## src/rtl/seq_pattern_tx_pkg.sv

```systemverilog
// Shared definitions for the serial pattern transmitter and the detector benches.
// Holds the canonical 101111 pattern, the FSM state encoding and sizing helpers.
package seq_pattern_tx_pkg;

    localparam int PAT_W_DEF = 6;

    // Single source of truth for the pattern the detectors look for.
    localparam logic [PAT_W_DEF-1:0] SEQ_101111  = 6'b101111;
    localparam logic [PAT_W_DEF-1:0] PATTERN_DEF = SEQ_101111;

    typedef enum logic [1:0] {
        ST_IDLE  = 2'd0,
        ST_SHIFT = 2'd1,
        ST_GAP   = 2'd2,
        ST_DONE  = 2'd3
    } tx_state_e;

    // A zero-cycle gap still needs a one-bit counter so the port widths stay legal.
    function automatic int gap_cnt_w(input int gap_cyc);
        return (gap_cyc > 0) ? $clog2(gap_cyc + 1) : 1;
    endfunction

endpackage

```

## src/rtl/seq_piso_shreg.sv

```systemverilog
// Parallel-load, MSB-first shift register; reloaded at the start of every frame.
// Load has priority over shift; zeros are shifted in at the LSB.
module seq_piso_shreg
    import seq_pattern_tx_pkg::*;
#(
    parameter int              PAT_W   = PAT_W_DEF,
    parameter logic [PAT_W-1:0] PATTERN = PATTERN_DEF
) (
    input  logic             clk,
    input  logic             rst,
    input  logic             ld,
    input  logic             sh,
    input  logic [PAT_W-1:0] din,
    output logic             sout
);

    logic [PAT_W-1:0] q;

    // NOTE: sequential state uses non-blocking assignments so every register
    // samples the pre-edge values of the others, independent of block order.
    always_ff @(posedge clk or negedge rst) begin
        if (!rst) begin
            q <= PATTERN;
        end else if (ld) begin
            q <= din;
        end else if (sh) begin
            q <= {q[PAT_W-2:0], 1'b0};
        end
    end

    assign sout = q[PAT_W-1];

endmodule

```

## src/rtl/seq_pattern_tx.sv

```systemverilog
// Serial pattern transmitter: sends a stored pattern MSB-first for a programmable
// number of frames, with an optional idle gap between frames. All outputs registered.
module seq_pattern_tx
    import seq_pattern_tx_pkg::*;
#(
    parameter int              PAT_W   = PAT_W_DEF,
    parameter logic [PAT_W-1:0] PATTERN = PATTERN_DEF,
    parameter int              CNT_W   = 4,
    parameter int              GAP_CYC = 0
) (
    input  logic             clk,
    input  logic             rst,
    input  logic             start,
    input  logic [CNT_W-1:0] reps,
    input  logic             abort,
    input  logic             pat_load,
    input  logic [PAT_W-1:0] pat_in,
    output logic             x,
    output logic             x_valid,
    output logic             busy,
    output logic             done,
    output logic [CNT_W-1:0] frames_sent
);

    localparam int BIT_W = $clog2(PAT_W);
    localparam int GAP_W = gap_cnt_w(GAP_CYC);

    tx_state_e        state, state_n;
    logic [PAT_W-1:0] pat_q;
    logic [PAT_W-1:0] ld_val;
    logic [CNT_W-1:0] reps_q;
    logic [CNT_W-1:0] fs_inc;
    logic [BIT_W-1:0] bit_idx;
    logic [GAP_W-1:0] gap_cnt;
    logic             sh_ld, sh_en, sh_out;
    logic             frame_end, last_frame;

    assign fs_inc     = frames_sent + CNT_W'(1);
    assign frame_end  = (bit_idx == '0);
    assign last_frame = (fs_inc == reps_q);

    // NOTE: every always_comb output gets a default first, so no path can
    // leave it unassigned and infer a latch.
    always_comb begin
        state_n = state;
        sh_ld   = 1'b0;
        sh_en   = 1'b0;
        ld_val  = pat_q;
        case (state)
            ST_IDLE: begin
                // A load in the same cycle as start must feed the first frame.
                ld_val = pat_load ? pat_in : pat_q;
                if (start) begin
                    if (reps != '0) begin
                        state_n = ST_SHIFT;
                        sh_ld   = 1'b1;
                    end else begin
                        state_n = ST_DONE;
                    end
                end
            end
            ST_SHIFT: begin
                if (abort) begin
                    state_n = ST_IDLE;
                end else begin
                    sh_en = 1'b1;
                    if (frame_end) begin
                        if (last_frame) begin
                            state_n = ST_DONE;
                        end else if (GAP_CYC == 0) begin
                            sh_ld = 1'b1;
                        end else begin
                            state_n = ST_GAP;
                        end
                    end
                end
            end
            ST_GAP: begin
                if (abort) begin
                    state_n = ST_IDLE;
                end else if (gap_cnt == '0) begin
                    state_n = ST_SHIFT;
                    sh_ld   = 1'b1;
                end
            end
            default: state_n = ST_IDLE;
        endcase
    end

    seq_piso_shreg #(
        .PAT_W   (PAT_W),
        .PATTERN (PATTERN)
    ) u_shreg (
        .clk  (clk),
        .rst  (rst),
        .ld   (sh_ld),
        .sh   (sh_en),
        .din  (ld_val),
        .sout (sh_out)
    );

    // Outputs reflect the state held before each edge, so they trail the FSM by one cycle.
    always_ff @(posedge clk or negedge rst) begin
        if (!rst) begin
            state       <= ST_IDLE;
            pat_q       <= PATTERN;
            reps_q      <= '0;
            frames_sent <= '0;
            bit_idx     <= BIT_W'(PAT_W - 1);
            gap_cnt     <= '0;
            x           <= 1'b0;
            x_valid     <= 1'b0;
            busy        <= 1'b0;
            done        <= 1'b0;
        end else begin
            state   <= state_n;
            x       <= 1'b0;
            x_valid <= 1'b0;
            busy    <= 1'b0;
            done    <= 1'b0;
            case (state)
                ST_IDLE: begin
                    if (pat_load) begin
                        pat_q <= pat_in;
                    end
                    if (start) begin
                        reps_q      <= reps;
                        frames_sent <= '0;
                        bit_idx     <= BIT_W'(PAT_W - 1);
                    end
                end
                ST_SHIFT: begin
                    if (!abort) begin
                        x       <= sh_out;
                        x_valid <= 1'b1;
                        busy    <= 1'b1;
                        if (frame_end) begin
                            frames_sent <= fs_inc;
                            bit_idx     <= BIT_W'(PAT_W - 1);
                            gap_cnt     <= GAP_W'(GAP_CYC - 1);
                        end else begin
                            bit_idx <= bit_idx - BIT_W'(1);
                        end
                    end
                end
                ST_GAP: begin
                    if (!abort) begin
                        busy    <= 1'b1;
                        gap_cnt <= gap_cnt - GAP_W'(1);
                    end
                end
                default: begin
                    done <= 1'b1;
                end
            endcase
        end
    end

endmodule
```

## config.mk

```make
export PLATFORM = ihp-sg13g2
export DESIGN_NAME = seq_pattern_tx
export DESIGN_NICKNAME = d
export VERILOG_FILES = /design/src/rtl/seq_pattern_tx_pkg.sv /design/src/rtl/seq_piso_shreg.sv /design/src/rtl/seq_pattern_tx.sv
export SDC_FILE = /design/constraint.sdc
export NUM_CORES = 1
export LEC_CHECK = 0
export ABC_AREA = 1
export BUFFER_PORTS_ARGS = -buffer_cell sg13g2_buf_2
export CAP_MARGIN = 25
export CELL_PAD_IN_SITES_DETAIL_PLACEMENT = 0
export CELL_PAD_IN_SITES_GLOBAL_PLACEMENT = 2
export CORE_MARGIN = 20
export CORE_UTILIZATION = 40
export CTS_CLUSTER_SIZE = 7
export DETAILED_ROUTE_END_ITERATION = 8
export GPL_ROUTABILITY_DRIVEN = 1
export PLACE_DENSITY_LB_ADDON = 0.1
export SYNTH_ARGS = -nofsm -noshare
export SYNTH_HDL_FRONTEND = slang
export SYNTH_SLANG_ARGS = --single-unit
```

## constraint.sdc

```tcl
create_clock -name clk -period 2.05 [get_ports clk]
set_input_delay 0.3075 -clock clk [delete_from_list [all_inputs] [get_ports clk]]
set_output_delay 0.3075 -clock clk [all_outputs]
set_load 0.02 [all_outputs]
```

==> results of run 1 <==
metal layers:
metal	wire, µm	track usage [%]
Metal5	0	0
Metal2	2193	9.981
Metal4	11	0
Metal3	2238	7.983
final cells by class:
type / count / area share (%)
clock inverter: 2 / 0.3527
multi-input combinational: 119 / 35.04
sequential: 30 / 47.62
timing repair buffer: 31 / 8.583
inverter: 23 / 4.174
clock buffer: 9 / 4.233
critical path, delay by kind of cell, from the launching register on:
family / cells / cell delay (ns)
buffers and inverters: 1 / 0.20
flip-flops: 1 / 0.28
AND/OR/NAND/NOR: 11 / 0.89
sequential cells by signal, summed over array words and instances, names as in the netlist:
register     count
done             1
x                1
gap_cnt          1
x_valid          1
state            2
frames_sent      4
u_shreg.q        6
busy             1
reps_q           4
pat_q            6
bit_idx          3
power groups by stage:
stage | clock network [µW] | logic (µW) | registers (µW)
finish | 300 | 564 | 1200
global route | 336 | 651 | 1210
CTS | 313 | 578 | 1200
detailed placement | 0 | 575 | 1210
global placement | 0 | 573 | 1200
floorplan | 0 | 422 | 1210
placed cells by master (no fill, tap or decap), types with 2 or more instances in the layout:
cell type	count
nor2_2	5
nand3_1	15
a21oi_1	8
dfrbpq_1	30
nand4_1	6
o21ai_1	9
buf_1	9
buf_2	22
inv_1	23
buf_4	9
mux2_1	2
nand2_2	10
a21o_1	4
nand2b_1	5
nor2_1	14
nand2_1	35
inv_2	2
worst paths after layout:
kind	depth (start not counted)	end	slack, ns	startpoint
max	12	u_shreg.q[3]	0.57	frames_sent[0]
max reg2reg	12	u_shreg.q[3]	0.57	frames_sent[0]
min	1	x	0.26	u_shreg.q[5]
min in group asynchronous	1	bit_idx[2]	0.29	rst
max in group asynchronous	3	pat_q[0]	1.26	rst
min reg2reg	1	x	0.26	u_shreg.q[5]
cells by family (layout without fill, tap and decap cells):
group / Yosys count / in the layout / share of synthesized area (%)
AO/OA/AOI/OAI: 23 / 23 / 8.409
XOR/XNOR: 1 / 1 / 0.5298
buffers and inverters: 27 / 65 / 6.888
flip-flops: 30 / 30 / 53.64
multiplexers: 2 / 2 / 1.325
AND/OR/NAND/NOR: 93 / 93 / 29.21
stage by stage:
step / instance area, µm² / utilization (%)
finish: 3086 / 47.09
global route: 3086 / 47.09
CTS: 3086 / 47.09
detailed placement: 2945 / 44.93
global placement: 2945 / 44.93
floorplan: 2740 / -
==> reports/summary.log, run 1 <==
[pwr] Lkg Pwr 0.2285 µW
[detailed_routing] Initial DRT Pass Iterations 3
[synthesis] most frequently used flop master after synthesis dfrbpq_1
[final_layout] total number of nets in the final design 229
[synthesis] synthesized netlist net count 191
[setup_path] kind of critical path reg2reg
[sta] final-report hold violation count 0
[floorplanning] overall die area 15070 µm²
[detailed_routing] DR vias 1190
[placement] port bufs 22
[sta] tightest slew margin relative to the limit 91.12%
[synthesis] cell count after synthesis 176
[pwr] Int Pwr 1508 µW
[final_layout] Multi-input gate area 1081 µm²
[clock_tree] clock tree from TritonCTS done
[final_layout] Diodes inserted 0
[synthesis] number of distinct library cell variants in the gate-level netlist after synthesis 23
[pwr] share of total power consumed by net switching 26.78%
[clock_tree] clock buffer depth 2
[pwr] power share of the combinational group 27.4%
[setup_path] critical-path maximum fanout 8
[clock_tree] number of H-tree levels 3
[sta] setup slack of the critical path after layout 0.5685 ns
[synthesis] Avg Synthesized Cell Area 15.57 µm²
[synthesis] library cell occupying the most area in the post-synthesis netlist dfrbpq_1
[sta] total of endpoints with negative setup slack in the final report 0
[clock_tree] cts-stage hold buffer count 0
[sta] final critical path time including I/O delays and setup 1.482 ns
[sta] Fin Clk Skew 0.005882 ns
[status] outcome finished, final reports clean
[pwr] post-route total power 2060 µW
[sta] worst hold margin 0.2646 ns
[floorplanning] # IOs 23
[clock_tree] CTS Root Cell buf_4
[final_layout] share of post-route cells with drive strength above 1 23.36%
[pwr] worst-case vdd ir drop 3.749 mV
[detailed_routing] DRC 0
[synthesis] cell types with the largest area share after synthesis dfrbpq_1, nand2_1, nand3_1
[synthesis] FF+latch count, synth 30
[detailed_routing] Post-Route WL 4.444 mm
[pwr] sequential group share of total power 58.1%
[min_path] Hold WC Path Type reg2reg
[synthesis] post-synthesis cell area 2740 µm²
[clock_tree] clock-pin slew of the registers on the worst-case setup and hold paths 0.04 ns
[clock_tree] CTS Sinks 30
[synthesis] Synthesis Warnings 1
[setup_path] slowest library cell on the worst path dfrbpq_1
[sta] max-fanout violation count 0
[synthesis] top cells by count, synth nand2_1, dfrbpq_1, inv_1
[floorplanning] Cell Rows 21
[sta] final cycle utilization of the critical path 72.27%
[placement] routability congestion estimate 0.5119
[final_layout] area delta synth->final 12.65%
[pwr] clock share of power 14.6%
[pwr] PD cells 667.5 nW/µm²
[setup_path] element type at the critical path start flop
[global_route] largest net degree at the start of global routing 9
[setup_path] CP Data Arrival Time 1.58 ns
[clock_tree] Worst-Skew Late Latency 0.22 ns
[detailed_routing] via density per instance 5.561
[global_route] number of global-route vias before repair 1315
[final_layout] Final Instance Count excl. Fillers 214
[setup_path] required time at the worst-slack endpoint 2.15 ns
[global_route] GR Overflow Total 0
[placement] dpl cells 203
[floorplanning] initial cell density of the core 41.81%
[floorplanning] die height 122.8 µm
[placement] post-placement worst setup slack 0.5856 ns
[synthesis] most common cell in the netlist nand2_1
[clock_tree] Num CTS Buffers 9
[setup_path] Max stage delay on crit path 0.28 ns
[setup_path] CP endpoint kind flop
[sta] worst slew pin tran 0.2227 ns
[sta] top achievable clock speed 0.6750 GHz
[flow_run] number of maximum-capacitance violations 0
[floorplanning] total number of tap cells 0
[global_route] antenna violations before repair 0
[detailed_routing] wire length per cell 20.77 µm
[clock_tree] Post CTS Setup Buffer Count 0
[clock_tree] cts repair resizes 0
[final_layout] Storage cell area 1470 µm²
[detailed_routing] post-route antenna net violation count 0
[floorplanning] Die W 122.8 µm
[detailed_routing] First DRT Iteration DRCs 29
[final_layout] Filler Cell Count 403
[floorplanning] placeable core region 6554 µm²
[sta] total negative slack 0 ns
[setup_path] ordered cell list for the critical path nand3_1 -> nand2_1 -> nand2_2 -> nand2_2 -> nor2_2 -> nand2_2 -> nand3_1 -> buf_1 -> nand2_2 -> nand2_1 -> nand2_1 -> nand2_1
[global_route] GRT Overall Usage 4.439%
[placement] post-DP HPWL 3.487 mm
[sta] unrepaired setup endpoints after global routing false
[synthesis] area share of the largest cell type after synthesis 53.64%
[synthesis] sequential share of the synthesized area 53.64%
[global_route] first-pass GRT wire length 7.459 mm
[pwr] switching power 551.7 µW
[sta] max-slew violation count 0
No activity file was read; power rests on OpenSTA's default activity.
==> run 2, diff against run 1 <==
- ABC_AREA: 1 -> 0
- CORE_UTILIZATION: 40 -> 35
- clock period: 2.05 -> 1.3 ns (I/O delays scaled with it)
==> run 2 against run 1 <==
Effect of this change: count of clock-buffer cells in the layout unchanged; first-iteration DRC count increased by 150%; sequential cell count stayed put; die area is 18% higher; register-to-register slack got worse by 0.47 ns; non-clock buffer count rose by 19; hold slack worse by 0.12 ns; synthesized area increased by 11%; power rose by 79%; global-route usage grew 0.70 points; critical path type unchanged.
==> reports/summary.log, run 2 <==
[placement] port bufs 22 [unchanged]
[detailed_routing] Post-Route WL 6.060 mm [was 4.444 mm]
[global_route] GR Overflow Total 0 [unchanged]
[floorplanning] # IOs 23 [unchanged]
[sta] Fin Clk Skew 0.006153 ns [was 0.005882 ns]
[setup_path] element type at the critical path start flop [unchanged]
[clock_tree] number of H-tree levels 3 [unchanged]
[sta] tightest slew margin relative to the limit 88.99% [was 91.12%]
[clock_tree] cts repair resizes 0 [unchanged]
[setup_path] CP endpoint kind flop [unchanged]
[synthesis] sequential share of the synthesized area 48.13% [was 53.64%]
[synthesis] Synthesis Warnings 1 [unchanged]
[setup_path] kind of critical path reg2reg [unchanged]
[clock_tree] clock buffer depth 2 [unchanged]
[sta] unrepaired setup endpoints after global routing false [unchanged]
[clock_tree] Worst-Skew Late Latency 0.22 ns [about the same]
[floorplanning] Die W 133.4 µm [was 122.8 µm]
[setup_path] Max stage delay on crit path 0.22 ns [was 0.28 ns]
[detailed_routing] wire length per cell 25.46 µm [was 20.77 µm]
[synthesis] FF+latch count, synth 30 [unchanged]
[floorplanning] initial cell density of the core 36.15% [was 41.81%]
[sta] top achievable clock speed 0.8294 GHz [was 0.6750 GHz]
[detailed_routing] DR vias 1529 [was 1190]
[synthesis] number of distinct library cell variants in the gate-level netlist after synthesis 29 [was 23]
[sta] total of endpoints with negative setup slack in the final report 0 [unchanged]
[synthesis] library cell occupying the most area in the post-synthesis netlist dfrbpq_1 [unchanged]
[sta] max-fanout violation count 0 [unchanged]
[global_route] largest net degree at the start of global routing 9 [unchanged]
[flow_run] number of maximum-capacitance violations 0 [unchanged]
[synthesis] cell count after synthesis 187 [was 176]
[final_layout] commonest non-fill, non-tap cells in the layout dfrbpq_1, buf_1, buf_2, o21ai_1, a21oi_1 [was nand2_1, dfrbpq_1, inv_1, buf_2, nand3_1]
[synthesis] Avg Synthesized Cell Area 16.33 µm² [was 15.57 µm²]
[final_layout] Largest regs pat_q (6), u_shreg.q (6) [unchanged]
[synthesis] most common cell in the netlist dfrbpq_1 [was nand2_1]
[synthesis] cell types with the largest area share after synthesis dfrbpq_1, o21ai_1, a21oi_1 [was dfrbpq_1, nand2_1, nand3_1]
[floorplanning] die height 133.4 µm [was 122.8 µm]
[setup_path] CP Data Arrival Time 1.31 ns [was 1.58 ns]
[clock_tree] Post CTS Setup Buffer Count 0 [unchanged]
[global_route] first-pass GRT wire length 9.936 mm [was 7.459 mm]
[sta] max-slew violation count 0 [unchanged]
[final_layout] share of post-route cells with drive strength above 1 15.55% [was 23.36%]
[pwr] Lkg Pwr 0.3200 µW [was 0.2285 µW]
[setup_path] top cell family by delay on the critical path simple AND/OR/NAND/NOR gates [unchanged]
[detailed_routing] via density per instance 6.424 [was 5.561]
[setup_path] required time at the worst-slack endpoint 1.40 ns [was 2.15 ns]
[floorplanning] placeable core region 8448 µm² [was 6554 µm²]
[synthesis] post-synthesis cell area 3054 µm² [was 2740 µm²]
[final_layout] most common library cell in the layout ignoring fill and taps dfrbpq_1 [was nand2_1]
[floorplanning] overall die area 17800 µm² [was 15070 µm²]
[pwr] post-route total power 3682 µW [was 2060 µW]
[floorplanning] Cell Rows 24 [was 21]
[global_route] GRT Overall Usage 5.139% [was 4.439%]
[sta] final cycle utilization of the critical path 92.74% [was 72.27%]
[final_layout] area delta synth->final 15.81% [was 12.65%]
[min_path] Hold WC Path Type in2reg [was reg2reg]
[placement] routability congestion estimate 0.4821 [was 0.5119]
[setup_path] critical-path maximum fanout 7 [was 8]
[detailed_routing] sum of Metal4 wire segment lengths after detailed routing 144 µm [was 11 µm]
[global_route] number of global-route vias before repair 1592 [was 1315]
[synthesis] area share of the largest cell type after synthesis 48.13% [was 53.64%]
[sta] total negative slack 0 ns [unchanged]
[final_layout] Storage cell area 1470 µm² [unchanged]
[synthesis] top cells by count, synth dfrbpq_1, o21ai_1, a21oi_1 [was nand2_1, dfrbpq_1, inv_1]
[clock_tree] CTS Sinks 30 [unchanged]
[floorplanning] total number of tap cells 0 [unchanged]
[clock_tree] CTS Root Cell buf_4 [unchanged]
[pwr] PD cells 1041 nW/µm² [was 667.5 nW/µm²]
[global_route] antenna violations before repair 0 [unchanged]
[detailed_routing] DRC 0 [unchanged]
[sta] worst hold margin 0.1446 ns [was 0.2646 ns]
[setup_path] slowest library cell on the worst path dfrbpq_1 [unchanged]
[detailed_routing] Metal3 routed wirelength 2.828 mm [was 2.238 mm]
[sta] final critical path time including I/O delays and setup 1.206 ns [was 1.482 ns]
[final_layout] final instance area 3536 µm² [was 3086 µm²]
[synthesis] most frequently used flop master after synthesis dfrbpq_1 [unchanged]
[clock_tree] clock-pin slew of the registers on the worst-case setup and hold paths 0.04 ns [about the same]
[final_layout] total number of nets in the final design 253 [was 229]
[clock_tree] clock tree from TritonCTS done [unchanged]
[sta] final-report hold violation count 0 [unchanged]
[detailed_routing] Initial DRT Pass Iterations 4 [was 3]
[final_layout] Multi-input gate area 1450 µm² [was 1081 µm²]
[setup_path] ordered cell list for the critical path xor2_1 -> nor4_1 -> a21o_1 -> buf_8 -> a21o_1 -> and3_1 [was nand3_1 -> nand2_1 -> nand2_2 -> nand2_2 -> nor2_2 -> nand2_2 -> nand3_1 -> buf_1 -> nand2_2 -> nand2_1 -> nand2_1 -> nand2_1]
[synthesis] synthesized netlist net count 202 [was 191]
[clock_tree] Num CTS Buffers 9 [unchanged]
[final_layout] Diodes inserted 0 [unchanged]
[setup_path] critical path buffer and inverter count 1 [unchanged]
[clock_tree] cts-stage hold buffer count 0 [unchanged]
[final_layout] Filler Cell Count 541 [was 403]
[detailed_routing] length of routed wiring on Metal2 3.088 mm [was 2.193 mm]
[placement] post-DP HPWL 4.783 mm [was 3.487 mm]
[placement] Placement Cell Area 3393 µm² [was 2945 µm²]
[pwr] worst-case vdd ir drop 5.363 mV [was 3.749 mV]
[sta] worst slew pin tran 0.2760 ns [was 0.2227 ns]
[detailed_routing] post-route antenna net violation count 0 [unchanged]
[status] outcome finished, final reports clean [unchanged]
[detailed_routing] First DRT Iteration DRCs 72 [was 29]
[setup_path] most frequent CP cell a21o_1
==> run 2: layout make-up <==
type                    count  area share [%]
clock buffers               9           3.694
clock inverters             2          0.3078
inverters                   7           1.077
multi-input cells         140           41.00
flip-flops and latches     30           41.56
repair buffers             50           12.37
==> run 2: final timing paths <==
| kind | start | end | slack, ns | depth (start not counted) |
|---|---|---|---|---|
| max | frames_sent[2] | u_shreg.q[3] | 0.09 | 6 |
| min | abort | busy | 0.14 | 2 |
| max reg2reg | frames_sent[2] | u_shreg.q[3] | 0.09 | 6 |
| min reg2reg | u_shreg.q[5] | x | 0.29 | 1 |
| max in group asynchronous | rst | x_valid | 0.76 | 2 |
| min in group asynchronous | rst | u_shreg.q[5] | 0.23 | 1 |
==> run 2: through the flow <==
stage               utilization (%)  instances  setup slack [ns]
finish                        41.86        238           0.09432
global route                  41.86        238          0.005798
CTS                           41.84        238           0.06784
detailed placement            40.16        227           0.07118
global placement              40.16        227           0.07640
floorplan                         -        187           0.06631
==> run 2: logic make-up (layout without fill, tap and decap cells) <==
group,after synthesis,count (layout),share of synthesized area (%)
and+or+nand+nor,83,83,26.74
AOI/OAI and AO/OA,48,48,15.86
DFF,30,30,48.13
buffers and inverters,17,68,4.397
muxes,5,5,2.971
xor gates and xnor gates,4,4,1.901
==> run 2: power by group <==
group / switching (µW) / internal (µW) / total (µW)
Clock: 223 / 257 / 481
Sequential: 163 / 1770 / 1940
Combinational: 676 / 590 / 1270
Total: 1060 / 2620 / 3680
==> run 2: metal layers <==
layer	vias up	part of all wire (%)	global-route usage, %
Metal2	711	51	12.51
Metal5	-	0	0
Metal4	0	2.4	0
Metal3	20	47	8.537
Metal1	798	-	-
